$ cat config.mk
export PLATFORM = asap7
export DESIGN_NAME = serial_addsub_unit
export DESIGN_NICKNAME = d
export VERILOG_FILES = /design/src/rtl/serial_addsub_unit.sv
export SDC_FILE = /design/constraint.sdc
export NUM_CORES = 1
export LEC_CHECK = 0
export BUFFER_PORTS_ARGS = -buffer_cell BUFx4_ASAP7_75t_R
export CAP_MARGIN = 5
export CORE_MARGIN = 0.5
export CORE_UTILIZATION = 45
export CORNER = TC
export CTS_BUF_LIST = BUFx16f_ASAP7_75t_R
export CTS_CLUSTER_DIAMETER = 10
export DETAILED_ROUTE_END_ITERATION = 10
export GPL_TIMING_DRIVEN = 0
export PLACE_DENSITY_LB_ADDON = 0.2
export REMOVE_ABC_BUFFERS = 1
export SETUP_SLACK_MARGIN = 5.0
export SLEW_MARGIN = 40
export SYNTH_ARGS = -nofsm -noshare
export SYNTH_HDL_FRONTEND = slang
export SYNTH_SLANG_ARGS = --single-unit
$ cat constraint.sdc
# times in ps, capacitances in fF
create_clock -name CLK -period 246 [get_ports CLK]
set_input_delay 36.9 -clock CLK [delete_from_list [all_inputs] [get_ports CLK]]
set_output_delay 36.9 -clock CLK [all_outputs]
set_load 1 [all_outputs]
$ cat src/rtl/serial_addsub_unit.sv
// Bit-serial add/subtract unit: operands are captured on START, processed LSB first
// one bit per clock, and the registered result/flags hold until the next completion.
module serial_addsub_unit #(
  parameter int WIDTH = 8
) (
  input  logic             CLK,
  input  logic             RST,
  input  logic             START,
  input  logic             ABORT,
  input  logic             MODE,
  input  logic [WIDTH-1:0] A,
  input  logic [WIDTH-1:0] B,
  output logic [WIDTH-1:0] SUM,
  output logic             COUT,
  output logic             OVF,
  output logic             BUSY,
  output logic             DONE
);

  localparam int CW = $clog2(WIDTH + 1);

  typedef enum logic [1:0] {S_IDLE, S_SHIFT, S_DONE} state_t;

  // Request/completion handshake: START is a level request sampled only in IDLE;
  // DONE stays high until START is seen low, so a held START never retriggers.
  state_t           state;
  logic [WIDTH-1:0] op_a;
  logic [WIDTH-1:0] op_b;
  logic [WIDTH-2:0] partial;
  logic             carry;
  logic [CW-1:0]    count;

  logic             s_bit;
  logic             c_next;
  logic             last_step;
  logic [WIDTH-1:0] shifted;

  assign s_bit     = op_a[0] ^ op_b[0] ^ carry;
  assign c_next    = (op_a[0] & op_b[0]) | (op_a[0] & carry) | (op_b[0] & carry);
  assign shifted   = {s_bit, partial};
  assign last_step = (count == CW'(WIDTH - 1));

  assign BUSY = (state == S_SHIFT);
  assign DONE = (state == S_DONE);

  always_ff @(posedge CLK or posedge RST) begin
    if (RST) begin
      state   <= S_IDLE;
      op_a    <= '0;
      op_b    <= '0;
      partial <= '0;
      carry   <= 1'b0;
      count   <= '0;
      SUM     <= '0;
      COUT    <= 1'b0;
      OVF     <= 1'b0;
    end else begin
      case (state)
        S_IDLE: begin
          if (START) begin
            op_a    <= A;
            op_b    <= MODE ? ~B : B;
            carry   <= MODE;
            count   <= '0;
            partial <= '0;
            state   <= S_SHIFT;
          end
        end
        S_SHIFT: begin
          if (ABORT) begin
            state <= S_IDLE;
          end else begin
            partial <= shifted[WIDTH-1:1];
            op_a    <= op_a >> 1;
            op_b    <= op_b >> 1;
            carry   <= c_next;
            count   <= count + CW'(1);
            // On the MSB step the current carry is the MSB carry-in.
            if (last_step) begin
              SUM   <= shifted;
              COUT  <= c_next;
              OVF   <= carry ^ c_next;
              state <= S_DONE;
            end
          end
        end
        S_DONE: begin
          if (!START) state <= S_IDLE;
        end
        default: state <= S_IDLE;
      endcase
    end
  end

endmodule

$ cat asap7_excerpts/config.mk
# Some lines of asap7/config.mk
# The design's config.mk overrides what is set with ?=.
export DONT_USE_CELLS          = *x1p*_ASAP7* *xp*_ASAP7*
export DONT_USE_CELLS          += SDF* ICG*
export MIN_ROUTING_LAYER       ?= M2
export MIN_CLK_ROUTING_LAYER   ?= M4
export MAX_ROUTING_LAYER       ?= M7
$ cat asap7_excerpts/tech.lef
# Some lines of asap7/lef/asap7_tech_1x_201209.lef
LAYER M2
  TYPE ROUTING ;
  DIRECTION HORIZONTAL ;
  WIDTH 0.018 ;
  PITCH 0.045 0.036 ;
END M2
LAYER M3
  TYPE ROUTING ;
  DIRECTION VERTICAL ;
  PITCH 0.036 ;
  WIDTH 0.018 ;
END M3
LAYER M4
  TYPE ROUTING ;
  DIRECTION HORIZONTAL ;
  PITCH 0.048 ;
  WIDTH 0.024 ;
END M4
LAYER M5
  TYPE ROUTING ;
  DIRECTION VERTICAL ;
  PITCH 0.048 ;
  WIDTH 0.024 ;
END M5
LAYER M6
  TYPE ROUTING ;
  DIRECTION HORIZONTAL ;
  PITCH 0.064 ;
  WIDTH 0.032 ;
END M6
LAYER M7
  TYPE ROUTING ;
  DIRECTION VERTICAL ;
  PITCH 0.064 ;
  WIDTH 0.032 ;
  TYPE ROUTING ;
  DIRECTION VERTICAL ;
END M7
# Some lines of asap7/lef/asap7sc7p5t_28_R_1x_220121a.lef
SITE asap7sc7p5t
  CLASS CORE ;
  SIZE 0.054 BY 0.270 ;
END asap7sc7p5t
$ cat asap7_excerpts/setRC.tcl
# Some lines of asap7/setRC.tcl
# kohm/um and fF/um, for estimates until the routed wires are extracted.
set_layer_rc -layer M2 -resistance 4.62311E-02 -capacitance 1.84542E-01
set_layer_rc -layer M3 -resistance 3.63251E-02 -capacitance 1.53955E-01
set_layer_rc -layer M4 -resistance 2.03083E-02 -capacitance 1.89434E-01
set_layer_rc -layer M5 -resistance 1.93005E-02 -capacitance 1.71593E-01
set_layer_rc -layer M6 -resistance 1.18619E-02 -capacitance 1.76146E-01
set_layer_rc -layer M7 -resistance 1.25311E-02 -capacitance 1.47030E-01
set_wire_rc -signal -resistance 3.23151E-02 -capacitance 1.73323E-01
set_wire_rc -clock -resistance 5.13971E-02 -capacitance 1.44549E-01
$ cat asap7_excerpts/cells.lib
/* Parts of the Liberty data used for synthesis and timing (excerpt, values as in the source). It
   holds, for a selection of cell families, the type with the most instances after synthesis (run
   1). It also covers part of the worst setup path after layout (run 1). Some of that path's arcs
   have their delay table, in full. Units and nominal conditions, the same in each file, are given
   once. Everything else is left out. */
/* asap7/lib/NLDM/asap7sc7p5t_AO_RVT_TT_nldm_211120.lib.gz */
library (asap7sc7p5t_AO_RVT_TT_nldm_211120) {
  delay_model : table_lookup;
  capacitive_load_unit (1,ff);
  leakage_power_unit : "1pW";
  time_unit : "1ps";
  voltage_unit : "1V";
  nom_temperature : 25;
  nom_voltage : 0.7;
  operating_conditions (PVT_0P7V_25C) {
    process : 1;
    temperature : 25;
    voltage : 0.7;
  }
  lu_table_template (delay_template_7x7_x1) {
    variable_1 : input_net_transition;
    variable_2 : total_output_net_capacitance;
  }
  cell (AO21x2_ASAP7_75t_R) {
    area : 0.10206;
    pin (Y) {
      direction : output;
      function : "(A1 * A2) + (B)";
      timing () {
        related_pin : "A1";
        timing_sense : positive_unate;
        timing_type : combinational;
        cell_fall (delay_template_7x7_x1) {
          index_1 ("5, 10, 20, 40, 80, 160, 320");
          index_2 ("1.44, 2.88, 5.76, 11.52, 23.04, 46.08, 92.16");
          values ( \
            "24.2869, 27.7812, 33.5188, 43.5906, 62.6349, 100.13, 174.899", \
            "25.6917, 29.1681, 34.9186, 45.0047, 64.0458, 101.542, 176.311", \
            "28.9825, 32.4551, 38.2093, 48.3022, 67.3462, 104.846, 179.63", \
            "35.1656, 38.66, 44.4161, 54.5548, 73.5718, 111.081, 185.851", \
            "44.5791, 48.2551, 54.2084, 64.4383, 83.5897, 121.102, 195.862", \
            "57.4978, 61.4716, 67.5228, 78.0676, 97.2472, 134.912, 209.729", \
            "75.2702, 79.7476, 86.4822, 97.1886, 116.34, 153.848, 228.79" \
          );
        }
      }
    }
    pin (A1) {
      direction : input;
      capacitance : 0.556339;
    }
    pin (A2) {
      direction : input;
      capacitance : 0.5718;
    }
    pin (B) {
      direction : input;
      capacitance : 0.572446;
    }
  }
  cell (AOI21x1_ASAP7_75t_R) {
    area : 0.11664;
    leakage_power () {
      value : 126.959;
    }
    pin (Y) {
      direction : output;
      function : "(!A1 * !B) + (!A2 * !B)";
    }
    pin (A1) {
      direction : input;
      capacitance : 1.11252;
    }
    pin (A2) {
      direction : input;
      capacitance : 0.963289;
    }
    pin (B) {
      direction : input;
      capacitance : 1.13437;
    }
  }
}
/* asap7/lib/NLDM/asap7sc7p5t_INVBUF_RVT_TT_nldm_220122.lib.gz */
library (asap7sc7p5t_INVBUF_RVT_TT_nldm_211120) {
  cell (INVx1_ASAP7_75t_R) {
    area : 0.04374;
    leakage_power () {
      value : 51.1588;
    }
    pin (Y) {
      direction : output;
      function : "!A";
    }
    pin (A) {
      direction : input;
      capacitance : 0.619928;
    }
  }
}
/* asap7/lib/NLDM/asap7sc7p5t_OA_RVT_TT_nldm_211120.lib.gz */
library (asap7sc7p5t_OA_RVT_TT_nldm_211120) {
  cell (OA211x2_ASAP7_75t_R) {
    area : 0.11664;
    leakage_power () {
      value : 158.446;
    }
    pin (Y) {
      direction : output;
      function : "(A1 * B * C) + (A2 * B * C)";
    }
    pin (A1) {
      direction : input;
      capacitance : 0.488092;
    }
    pin (A2) {
      direction : input;
      capacitance : 0.516908;
    }
    pin (B) {
      direction : input;
      capacitance : 0.393812;
    }
    pin (C) {
      direction : input;
      capacitance : 0.404454;
    }
  }
}
/* asap7/lib/NLDM/asap7sc7p5t_SEQ_RVT_TT_nldm_220123.lib */
library (asap7sc7p5t_SEQ_RVT_TT_nldm_220123) {
  lu_table_template (delay_template_7x7) {
    variable_1 : input_net_transition;
    variable_2 : total_output_net_capacitance;
  }
  cell (DFFASRHQNx1_ASAP7_75t_R) {
    area : 0.37908;
    leakage_power () {
      value : 288.555;
    }
    pin (QN) {
      direction : output;
      function : "IQN";
      timing () {
        related_pin : "CLK";
        timing_sense : non_unate;
        timing_type : rising_edge;
        cell_fall (delay_template_7x7) {
          index_1 ("5, 10, 20, 40, 80, 160, 320");
          index_2 ("0.72, 1.44, 2.88, 5.76, 11.52, 23.04, 46.08");
          values ( \
            "52.3163, 58.133, 67.2161, 80.6453, 102.26, 141.037, 216.121", \
            "54.0278, 59.8579, 68.9454, 82.3745, 103.994, 142.767, 217.848", \
            "57.3852, 63.2169, 72.3062, 85.7377, 107.359, 146.133, 221.215", \
            "63.0432, 68.8819, 77.9739, 91.4094, 113.046, 151.79, 226.828", \
            "71.2421, 77.1001, 86.1947, 99.6339, 121.274, 160.028, 235.072", \
            "82.509, 88.3227, 97.4044, 110.844, 132.466, 171.227, 246.26", \
            "97.6352, 103.419, 112.47, 125.896, 147.549, 186.348, 261.403" \
          );
        }
      }
    }
    pin (CLK) {
      direction : input;
      capacitance : 0.462899;
    }
    pin (D) {
      direction : input;
      capacitance : 0.561679;
    }
    pin (RESETN) {
      direction : input;
      capacitance : 0.73979;
    }
    pin (SETN) {
      direction : input;
      capacitance : 1.07945;
    }
    ff (IQN,IQNN) {
      clear : "!SETN";
      clocked_on : "CLK";
      next_state : "!D";
      preset : "!RESETN";
    }
  }
}
/* asap7/lib/NLDM/asap7sc7p5t_SIMPLE_RVT_TT_nldm_211120.lib.gz */
library (asap7sc7p5t_SIMPLE_RVT_TT_nldm_211120) {
  lu_table_template (delay_template_7x7_x1) {
    variable_1 : input_net_transition;
    variable_2 : total_output_net_capacitance;
  }
  cell (OR2x6_ASAP7_75t_R) {
    area : 0.17496;
    pin (Y) {
      direction : output;
      function : "(A) + (B)";
      timing () {
        related_pin : "A";
        timing_sense : positive_unate;
        timing_type : combinational;
        cell_fall (delay_template_7x7_x1) {
          index_1 ("5, 10, 20, 40, 80, 160, 320");
          index_2 ("2.88, 5.76, 11.52, 23.04, 46.08, 92.16, 184.32");
          values ( \
            "25.1434, 27.985, 32.5486, 40.1013, 53.568, 79.1701, 129.806", \
            "26.7125, 29.6136, 34.1391, 41.7202, 55.1795, 80.7945, 131.432", \
            "29.6756, 32.5145, 37.0775, 44.6663, 58.1319, 83.7574, 134.376", \
            "36.1893, 39.0127, 43.5743, 51.1818, 64.6291, 90.2598, 140.875", \
            "45.9048, 48.8801, 53.6171, 61.3159, 74.9359, 100.526, 151.067", \
            "58.9686, 62.2323, 67.1847, 75.298, 89.0105, 114.691, 165.29", \
            "76.1115, 79.7713, 85.3962, 93.9634, 107.972, 133.645, 184.145" \
          );
        }
      }
    }
    pin (A) {
      direction : input;
      capacitance : 1.01676;
    }
    pin (B) {
      direction : input;
      capacitance : 1.00292;
    }
  }
}
Word-level counts from Yosys, hierarchy flattened:

Cells that the tools add are included.

* register bits after elaboration: 40
* input port bits: 21
* output and inout port bits: 12

* add/sub/neg operators: 1
* eq/ne operators: 7
* multiplexer cells: 21
* bitwise logic cells: 10
* reduce and logical (&&, ||, !) cells: 5

Operator list (number)
* two-way mux 8 bit: 5
* one-hot mux 8 bit (2 select lines): 2
* two-way mux 7 bit: 2
* one-hot mux 7 bit (2 select lines): 1
* AND reduction 3 bit: 3
* two-way mux 2 bit: 4
* two-way mux 4 bit: 2
* NOT 8 bit: 1
* one-hot mux 4 bit (2 select lines): 1
* != test 2 bit (second input constant): 3
* one-hot mux 2 bit (3 select lines): 1
* adder 4 x 1 -> 4 bit (second input constant): 1
* == test 4 x 3 -> 1 bit (second input constant): 1
* AND 1 bit: 3
* != test 3 x 2 -> 1 bit (second input constant): 1
* bitwise XOR 1 bit: 3
* == test 2 x 1 -> 1 bit (second input constant): 1
* == test 2 bit (second input constant): 1
* logical NOT 2 bit: 1
* two-way mux 1 bit: 2
* OR 1 bit: 2
* one-hot mux 1 bit (2 select lines): 1
* nonzero test 2 bit: 1
* NOT 1 bit: 1

Logic depth before layout (Yosys ltp):

Gate-level depths: netlist (run 1).

* word-level depth: 5
* depth in mapped cells: 6
* gate-level depth less buffers: 5

Least setup slack after synthesis (run 1):

Ideal clock, no wire load.

* kind: register -> register
* start point: register state[1]
* end point: register state[0]
* data arrival time: 206.4 ps
* data required time: 217.7 ps
* slack: 11.3 ps
* cell stages (with the launch flop): 6
* path buffers: 2
* cell sequence: DFFASRHQNx1 INVx2 BUFx2 OR3x1 BUFx2 OAI22x1

* word-level cells in the longest chain between the ends: 3
* elaborated cells on any way between the ends: 8
* those cells by class: 5 x eq/ne; 1 x mux; 2 x reduce/logical

RTL lines
* from (decl): line 26 `state_t state;`
* from (signal assigned): line 48 `state <= S_IDLE;`
* from (signal assigned): line 66 `state <= S_SHIFT;`
* from (signal assigned): line 71 `state <= S_IDLE;`
* == test 2 x 1 -> 1 bit (tied with other cells): line 58 `case (state)`
* != test 3 x 2 -> 1 bit (no line) / != test 2 bit (equally long branches)
* AND reduction 3 bit (no line)

Several ways; a longest one is shown, not always the timed one.
A chain may end at the register's enable or synchronous reset.

Worst setup path in the final report (run 1):

* start point: register state[0]
* end point: register partial[6]

* word-level cells in the longest chain between the ends: 3
* elaborated cells on any way between the ends: 7
* those cells by class: 3 x eq/ne; 1 x mux; 3 x reduce/logical

RTL lines
* == test 2 x 1 -> 1 bit / logical NOT 2 bit (equally long branches): line 58
* != test 2 bit (no line) / nonzero test 2 bit (equally long branches)
* AND reduction 3 bit (no line)
* to (signal assigned): line 73 `partial <= shifted[WIDTH-1:1];`
* to (decl): line 29 `logic [WIDTH-2:0] partial;`

Several ways; a longest one is shown, not always the timed one.

Cells and area after synthesis (run 1), for the excerpt's cell types:

Cells by type
* DFFASRHQNx1: number 40, total area 15.163 um^2
* INVx1: number 32, total area 1.400 um^2
* AOI21x1: number 19, total area 2.216 um^2
* OA211x2: number 16, total area 1.866 um^2
* AO21x2: number 3, total area 0.306 um^2
* other types (23): number 92, total area 9.623 um^2
* all cells: number 202, total area 30.574 um^2

Slew, load and delay along the final worst setup path (run 1):

Extracted parasitics: loads include the wires, and delays are computed at the effective capacitance, not at the whole load.

* kind: register -> register
* launch clock arrival: 39.7 ps

Arcs
* DFFASRHQNx1: timing arc CLK->QN, edge in and out rise->fall, wire delay to the input 0.0 ps, input slew 10.5 ps, load 2.10 fF, cell delay 64.1 ps
* BUFx6f: timing arc A->Y, edge in and out fall->fall, wire delay to the input 0.1 ps, input slew 33.1 ps, load 4.31 fF, cell delay 26.1 ps
* BUFx12f: timing arc A->Y, edge in and out fall->fall, wire delay to the input 0.7 ps, input slew 10.9 ps, load 8.90 fF, cell delay 19.0 ps
* OR2x6: timing arc A->Y, edge in and out fall->fall, wire delay to the input 2.2 ps, input slew 13.3 ps, load 6.29 fF, cell delay 30.8 ps
* AO21x2: timing arc A1->Y, edge in and out fall->fall, wire delay to the input 0.3 ps, input slew 15.6 ps, load 4.11 fF, cell delay 33.2 ps
* OR3x1: timing arc B->Y, edge in and out fall->fall, wire delay to the input 0.4 ps, input slew 21.2 ps, load 1.48 fF, cell delay 34.9 ps
* OAI21x1: timing arc B->Y, edge in and out fall->rise, wire delay to the input 0.2 ps, input slew 18.1 ps, load 0.60 fF, cell delay 9.2 ps

* data arrival time: 261.1 ps
* data required time: 264.6 ps
* slack: 3.4 ps

==> results of run 1 <==
==> what timing repair did <==
action,CTS,global route
pin swaps,7,7
setup buffers,13,4
gates cloned,4,1
endpoints found under the setup margin,40,25
gates resized for setup,8,9
==> stage by stage <==
stage	setup WS [ps]	power (mW)	util, %
after floorplan	-114.2	0.4732	-
after global placement	-156.7	0.5274	54.64
after detailed placement	-92.79	0.5369	55.94
after CTS	1.745	0.7797	61.77
after global routing	-0.1200	0.8167	63.11
final	3.449	0.7925	63.11
==> kinds of logic after synthesis <==
family	after synthesis	share of synthesized area, %
AO/OA/AOI/OAI	64	23.89
buffers and inverters	48	9.204
flip-flops	40	49.59
AND/OR/NAND/NOR	39	11.78
XOR/XNOR	9	4.721
adder cells (fa/ha/maj)	1	0.6676
other	1	0.1431
==> power breakdown <==
part / total [mW] / internal [mW] / switching, mW
Sequential: 0.300 / 0.256 / 0.0445
Combinational: 0.270 / 0.147 / 0.123
Clock: 0.222 / 0.143 / 0.0789
==> cell usage after synthesis <==
cell,instances,area (um2)
AOI21x1,19,2.216
AO21x1,11,0.9623
OAI22x1,7,1.021
BUFx6f,3,0.4374
AND2x2,3,0.2624
NAND2x2,2,0.2916
OA21x2,2,0.2041
XNOR2x2,8,1.283
OR2x2,1,0.08748
NOR2x1,1,0.08748
BUFx2,7,0.5103
INVx1,32,1.400
NAND2x1,8,0.6998
FAx1,1,0.2041
AND3x1,15,1.312
XOR2x2,1,0.1604
NOR3x1,1,0.1604
INVx3,2,0.1458
DFFASRHQNx1,40,15.16
OA211x2,16,1.866
TIEHIx1,1,0.04374
INVx2,1,0.05832
AO32x1,1,0.1166
BUFx3,3,0.2624
AO21x2,3,0.3062
AO221x1,1,0.1458
OAI21x1,4,0.4666
OR3x1,8,0.6998
==> cell type report <==
| type | instances | area [um2] | share of cell area [%] |
|---|---|---|---|
| Multi-Input combinational cell | 118 | 13.41 | 32.18 |
| Timing Repair Buffer | 54 | 6.167 | 14.80 |
| Tie cell | 40 | 1.750 | 4.197 |
| Sequential cell | 40 | 15.16 | 36.38 |
| Inverter | 35 | 1.662 | 3.987 |
| Tap cell | 60 | 1.750 | 4.197 |
| Clock buffer | 5 | 1.604 | 3.848 |
| Clock inverter | 3 | 0.1750 | 0.4197 |
==> sequential cells by signal, summed over array words and instances (netlist names) <==
signal,count
COUT,1
OVF,1
SUM,8
carry,1
count,4
op_a,8
op_b,8
partial,7
state,2
==> path summary, 6_finish.rpt <==
check	endpoint	depth (start not counted)	slack, ps
worst max-delay path	partial[6]	6	3
worst min register to register	count[3]	1	56
worst min-delay path	OVF	2	11
max in group asynchronous	op_b[1]	4	149
min in group CLK	state[1]	2	37
worst max register to register	partial[6]	6	3
==> per-layer routing <==
layer	part of all wire (%)	routed length [um]	vias up	track usage (%)
M1	-	-	822	-
M2	37	203	1216	18.76
M3	52	287	129	17.18
M4	9.1	50	16	2.415
M5	2.0	11	0	2.613
M6	0	0	0	0
M7	0	0	-	0
==> results_dict.tcl, run 1 <==
set metrics [dict create \
    die_w_um 9.242 \
    cap_violations 0 \
    worstPathArrival_ps 261 \
    power_density_mw_per_mm2 19010 \
    fill_cells 348 \
    ant_nets 0 \
    gp_congestion 0.4843 \
    mostFrequentLayoutCells "DFFASRHQNx1, TIEHIx1, INVx1, BUFx4, AOI21x1" \
    required_ps 265 \
    place_hpwl_um 343.1 \
    crit_start "state[0]" \
    min_period_over_period_pct 98.60 \
    grt_pass1_wl_um 913 \
    tns_ps 0 \
    synth_warnings 1 \
    cp_top_family "simple AND/OR/NAND/NOR gates" \
    viasPerCell 6.149 \
    totalWireLength_um 552 \
    mappedNetlistArea_um2 30.57 \
    finalHoldViolCount 0 \
    worst-slew-pin-transition_ps 75.73 \
    endpoint_kind "flop" \
    setup_viol 0 \
    hold_buffers 0 \
    worstPathMaxFanout 8 \
    grt_max_degree 19 \
    clock_skew_ps 2.495 \
    syn_area_per_cell_um2 0.1514 \
    initial_core_util_pct 46.29 \
    relSlewSlack_pct 76.33 \
    cts.sinks 40 \
    postPlaceCellArea_um2 36.95 \
    cts_max_level 2 \
    max_stage_delay_ps 64 \
    design_area_um2 41.68 \
    hold_slack_ps 11.49 \
    finalCriticalPeriod_ps 242.6 \
    cp.buffers_inverters 2 \
    ios 33 \
    area.growth.synth_to_final_pct 36.34 \
    layout.cells.non_filler 355 \
    grtUsageTotal_pct 8.393 \
    p_leak_nw 32.72 \
    cts_root_buf "BUFx16f" \
    cp_slowest_cell "DFFASRHQNx1" \
    r2r-start "state[0]" \
    yosysUniqueCellTypes 28 \
    diodes 0 \
    drt_iter0_drc 21 \
    via_count 2183 \
    slew_viol_final 0 \
    overflow 0 \
    die_area_um2 85.41 \
    cts_tree "done" \
    hold_path.class "in -> async" \
    cp-start-kind "flop" \
    synth_cells 202 \
    io_buffers 32 \
    clock_latency_ps 40 \
    yosysSeqAreaShare_pct 49.59 \
    status "completed" \
    firstDrtPassIters 2 \
    layout.nets 316 \
    post_drt_wl_per_cell_um 1.555 \
    cts_made_buffers 5 \
    die_h_um 9.242 \
    ir_worst_vdd_v 0.005558 \
    row_count 30 \
    place_inst 325 \
    grt_pass1_vias 2031 \
    ys_ff_latch 40 \
    clock_path_buffers 2 \
    placeableCoreArea_um2 66.05 \
    critPathKind "reg -> reg" \
    drc_errors 0 \
    worstPathCellList "BUFx6f > BUFx12f > OR2x6 > AO21x2 > OR3x1 > OAI21x1" \
    rsz0062_at_grt "yes" \
    clk_pin_slew_ps 11 \
    fmaxAchievable_mhz 4123 \
    drive_gt1_share_pct 36.61 \
]
Power figures use the tool's default switching activity.
==> run 2: changes to the inputs <==
ABC_AREA = 1   (was not set)
SLEW_MARGIN = not set   (was 40)
==> results_dict.tcl, run 2 <==
set metrics [dict create \
    status "completed" \
    fmaxAchievable_mhz 4175 \
    viasPerCell 5.667 \
    setup_viol 0 \
    comb_power_share_pct 42.3 \
    io_buffers 32 \
    grt_max_degree 28 \
    cap_violations 0 \
    place_inst 373 \
    drc_errors 0 \
    relSlewSlack_pct 75.37 \
    switching_power_mw 0.3386 \
    layout.cells.non_filler 415 \
    layout_commonest_cell "INVx1" \
    cts_root_buf "BUFx16f" \
    yosysUniqueCellTypes 21 \
    row_count 32 \
    cp_top_family "buffers and inverters" \
    yosys-top-cells-count "INVx1, DFFASRHQNx1, NAND2x1, OAI21x1, NAND3x1" \
    mappedNetlistArea_um2 35.91 \
    p_int_mw 0.5868 \
    slew_viol_final 0 \
    gp_congestion 0.4887 \
    p_leak_nw 35.23 \
    area.growth.synth_to_final_pct 32.93 \
    finalHoldViolCount 0 \
    cts.sinks 40 \
    max_stage_delay_ps 75 \
    synth.most_common_cell "INVx1" \
    clock_skew_ps 2.161 \
    min_period_over_period_pct 97.36 \
    totalWireLength_um 604 \
    tns_ps 0 \
    initial_core_util_pct 46.93 \
    yosysSeqAreaShare_pct 42.22 \
    critPathKind "reg -> reg" \
    ios 33 \
    firstDrtPassIters 2 \
    synth_area_leaders "DFFASRHQNx1, NAND2x1, OAI21x1" \
    cp-start-kind "flop" \
    finalCriticalPeriod_ps 239.5 \
    power_density_mw_per_mm2 19390 \
    hold_buffers 0 \
    fill_cells 409 \
    worstPathCellList "BUFx3 > NOR2x2 > NAND2x2 > BUFx6f > BUFx6f > OAI22x1" \
    placeableCoreArea_um2 76.52 \
    cts_tree "done" \
    endpoint_kind "flop" \
    cp_slowest_cell "DFFASRHQNx1" \
    grt_pass1_wl_um 1019 \
    drt_iter0_drc 31 \
    worstPathMaxFanout 15 \
    hold_path.class "in -> async" \
    die_w_um 9.933 \
    rsz0062_at_grt "yes" \
    mostFrequentLayoutCells "INVx1, DFFASRHQNx1, TIEHIx1" \
    yosysTopAreaCell "DFFASRHQNx1" \
    diodes 0 \
    worst-slew-pin-transition_ps 78.82 \
    synthArstFlopShare_pct 100.0 \
    cp.buffers_inverters 3 \
    required_ps 265 \
    overflow 0 \
    largestRegisters "SUM x8, op_a x8, op_b x8" \
    via_count 2352 \
    clock_latency_ps 40 \
    syn_area_per_cell_um2 0.1442 \
    ir_worst_vdd_v 0.005589 \
    worstPathArrival_ps 259 \
    total_power_mw 0.9255 \
    cts_made_buffers 5 \
    synth_warnings 1 \
    cts_max_level 2 \
    die_h_um 9.933 \
    clkPwrFrac_pct 24.5 \
    die_area_um2 98.66 \
    synth_flop_cell "DFFASRHQNx1" \
    post_drt_wl_per_cell_um 1.455 \
    ys_ff_latch 40 \
    drive_gt1_share_pct 28.49 \
    place_hpwl_um 362.4 \
    grtUsageTotal_pct 8.169 \
    pwr-share-seq_pct 33.3 \
    grt_pass1_vias 2241 \
    clk_pin_slew_ps 10 \
    synth_cells 249 \
    layout.nets 372 \
    swShare_pct 36.59 \
    ant_nets 0 \
    path_common_cell "BUFx6f" \
    clock_path_buffers 2 \
    netlist.area_leader.share_pct 42.22 \
]
-- run 2: cell count changes after synthesis, moves of 13 or more --
cell / change
OAI21x1: +25
NAND3x1: +21
OA211x2: -16
NOR2x1: +13
NAND2x1: +32
AND3x1: -15
INVx1: +13
-- run 2: worst paths after layout --
kind | slack, ps | endpoint | cells after the start | from
max in group asynchronous | 165 | op_b[0] | 3 | RST
worst max register to register | 7 | partial[1] | 6 | state[0]
worst max-delay path | 7 | partial[1] | 6 | state[0]
worst min-delay path | 18 | COUT | 2 | RST
worst min register to register | 55 | partial[0] | 1 | partial[0]
min in group CLK | 24 | op_a[7] | 3 | A[7]
-- run 2: repair_timing --
item | 4_1_cts | 5_1_grt
gates cloned | 3 | 0
pin swaps | 7 | 3
setup buffers | 21 | 10
endpoints found under the setup margin | 42 | 29
resized for setup | 7 | 6
-- run 2: cell families (layout without fill, tap and decap cells) --
group / Yosys count / after routing / share of synthesized area, %
other cells: 1 / 40 / 0.1218
compound gates: 57 / 57 / 18.23
fa+ha+maj: 1 / 1 / 0.5684
simple gates: 81 / 84 / 24.97
buf+inv: 58 / 118 / 8.973
xor+xnor: 11 / 11 / 4.913
flops: 40 / 40 / 42.22
-- run 2: area by class of cell --
type	count	area (um2)	share of cell area, %
timing repair buffer	64	6.765	14.17
tap	64	1.866	3.910
tie	40	1.750	3.665
clock buffer	5	1.604	3.360
clock inverter	3	0.2187	0.4582
multi-input combinational	153	18.28	38.30
sequential	40	15.16	31.77
inverter	46	2.085	4.368
-- run 2: stage by stage --
step	setup slack [ps]	hold WS (ps)	util (%)	area, um2
after floorplan	-325.1	41.39	-	36.45
after global placement	-416.9	55.90	54.34	41.58
after detailed placement	-415.8	56.44	54.78	41.92
after CTS	6.151	18.99	60.94	46.63
after global routing	0.5286	18.82	62.39	47.73
final	6.503	18.29	62.39	47.73
-- run 2: worst reg2reg max path, stage by stage (launching register included) --
cell and delay (ps):
DFFASRHQNx1 75, BUFx3 32, NOR2x2 20, NAND2x2 18
BUFx6f 31, BUFx6f 29, OAI22x1 14
-- run 2: per-layer routing --
metal	track usage (%)	share of wire, %	vias up	routed length [um]
M1	-	-	935	-
M2	18.22	39	1301	236
M3	17.05	52	100	316
M4	2.277	6.5	16	39
M5	2.238	2.0	0	12
M6	0	0	0	0
M7	0	0	-	0
-- run 2: power groups by stage --
stage | logic [mW] | clock network, mW | registers (mW)
4_1_cts | 0.377 | 0.229 | 0.308
5_1_grt | 0.412 | 0.235 | 0.313
2_1_floorplan | 0.267 | 0 | 0.309
3_3_place_gp | 0.332 | 0 | 0.315
6_report | 0.391 | 0.226 | 0.308
3_5_place_dp | 0.336 | 0 | 0.315
==> run 3: changes to the inputs <==
CTS_BUF_LIST = not set   (was BUFx16f_ASAP7_75t_R)
==> results_dict.tcl, run 3 (synthesized netlist as in run 2, its figures left out) <==
set metrics [dict create \
    status "complete, but fails checks" \
    violations "negative setup slack" \
    post_drt_wl_per_cell_um 1.528 \
    worst-slew-pin-transition_ps 74.47 \
    clk_pin_slew_ps 40 \
    drc_errors 0 \
    rsz0062_at_grt "yes" \
    firstDrtPassIters 3 \
    gp_congestion 0.4887 \
    cts_made_buffers 5 \
    layout_commonest_cell "INVx1" \
    layout.nets 391 \
    ant_nets 0 \
    diodes 0 \
    grtUsageTotal_pct 8.580 \
    min_period_over_period_pct 102.0 \
    largestRegisters "SUM x8, op_a x8, op_b x8" \
    die_h_um 9.933 \
    ios 33 \
    worstPathMaxFanout 3 \
    finalHoldViolCount 0 \
    clock_latency_ps 56 \
    row_count 32 \
    overflow 0 \
    ir_worst_vdd_v 0.004127 \
    place_hpwl_um 362.4 \
    relSlewSlack_pct 76.73 \
    area.growth.synth_to_final_pct 38.93 \
    die_w_um 9.933 \
    grt_max_degree 28 \
    cts.sinks 40 \
    grt_pass1_vias 2271 \
    finalCriticalPeriod_ps 250.9 \
    grt_pass1_wl_um 1068 \
    critPathKind "reg -> out" \
    fmaxAchievable_mhz 3985 \
    fill_cells 395 \
    worstPathArrival_ps 214 \
    totalWireLength_um 663 \
    worstPathCellList "BUFx3 > BUFx6f > BUFx6f > NOR2x2 > BUFx6f" \
    worst_slack_ps -4.942 \
    clock_path_buffers 2 \
    cp_slowest_cell "DFFASRHQNx1" \
    hold_path.class "in -> reg" \
    max_stage_delay_ps 64 \
    p_leak_nw 39.33 \
    endpoint_kind "primary output" \
    required_ps 209 \
    die_area_um2 98.66 \
    via_count 2439 \
    clock_skew_ps 5.418 \
    hold_slack_ps 9.609 \
    io_buffers 32 \
    slew_viol_final 0 \
    cts_max_level 2 \
    cts_root_buf "BUFx2" \
    drt_iter0_drc 40 \
    mostFrequentLayoutCells "INVx1, DFFASRHQNx1, TIEHIx1" \
    drive_gt1_share_pct 34.59 \
    cap_violations 0 \
    cts_tree "done" \
    place_ws_ps -415.8 \
    cp-start-kind "flop" \
    initial_core_util_pct 46.93 \
    path_common_cell "BUFx6f" \
    viasPerCell 5.620 \
    placeableCoreArea_um2 76.52 \
    power_density_mw_per_mm2 16930 \
    setup_viol 20 \
]
-- run 3: changes by cell type in the layout (fill, tap and decap cells not counted), moves of 2 or more --
| cell | before | now |
|---|---|---|
| NAND2x1 | 39 | 31 |
| BUFx6f | 8 | 22 |
| NAND2x2 | 6 | 14 |
| BUFx2 | 0 | 7 |
| BUFx4f | 0 | 2 |
| BUFx16f | 6 | 1 |
-- run 3: per-layer routing --
metal / track usage [%] / vias to the layer above / routed length (um)
M5: 1.980 / 0 / 11
M3: 17.97 / 115 / 350
M1: - / 974 / -
M6: 0 / 0 / 0
M4: 1.946 / 16 / 49
M2: 19.81 / 1334 / 251
M7: 0 / - / 0
-- run 3: layout make-up --
class / count / area [um2] / share of cell area [%]
Multi-Input combinational cell: 154 / 18.90 / 37.87
Clock inverter: 2 / 0.1604 / 0.3214
Timing Repair Buffer: 82 / 9.346 / 18.73
Sequential cell: 40 / 15.16 / 30.39
Tap cell: 64 / 1.866 / 3.740
Tie cell: 40 / 1.750 / 3.507
Inverter: 46 / 2.143 / 4.296
Clock buffer: 6 / 0.5686 / 1.140
-- run 3: report_power, final --
| group | internal [mW] | switching (mW) | leakage, nW |
|---|---|---|---|
| Combinational | 0.201 | 0.230 | 31.7 |
| Clock | 0.0414 | 0.0679 | 0.827 |
| Sequential | 0.258 | 0.0456 | 6.82 |
| Total | 0.501 | 0.344 | 39.3 |
-- run 3: worst max-delay path: cells and delay by family, from the launching register on --
family / cells / cell delay [ps]
buf+inv: 4 / 82
flops: 1 / 64
simple gates: 1 / 12
-- run 3: path summary, 6_finish.rpt --
kind	startpoint	cells past startpoint	slack, ps	to
max reg2reg	state[0]	9	-5	op_a[4]
min reg2reg	partial[0]	1	54	partial[0]
min	START	2	10	state[1]
min in group asynchronous	RST	3	11	COUT
max in group asynchronous	RST	4	168	partial[3]
max	state[1]	5	-5	DONE
-- run 3: what timing repair did --
item,CTS,global route
setup buffers,31,14
pin swaps,16,11
endpoints found under the setup margin,42,41
hold endpoints to repair,14,0
gates cloned,4,2
hold buffers,2,0
resized for setup,30,17
-- run 3: stage by stage --
step / instances / setup TNS, ps / utilization [%] / area, um2 / power, mW
6_report: 434 / -50.14 / 65.21 / 49.89 / 0.8445
5_1_grt: 434 / -218.5 / 65.21 / 49.89 / 0.8760
4_1_cts: 418 / -3.548 / 62.14 / 47.55 / 0.8193
3_5_place_dp: 373 / -12549 / 54.78 / 41.92 / 0.6514
3_3_place_gp: 372 / -12588 / 54.34 / 41.58 / 0.6463
2_1_floorplan: 276 / -9639 / - / 36.45 / 0.5763
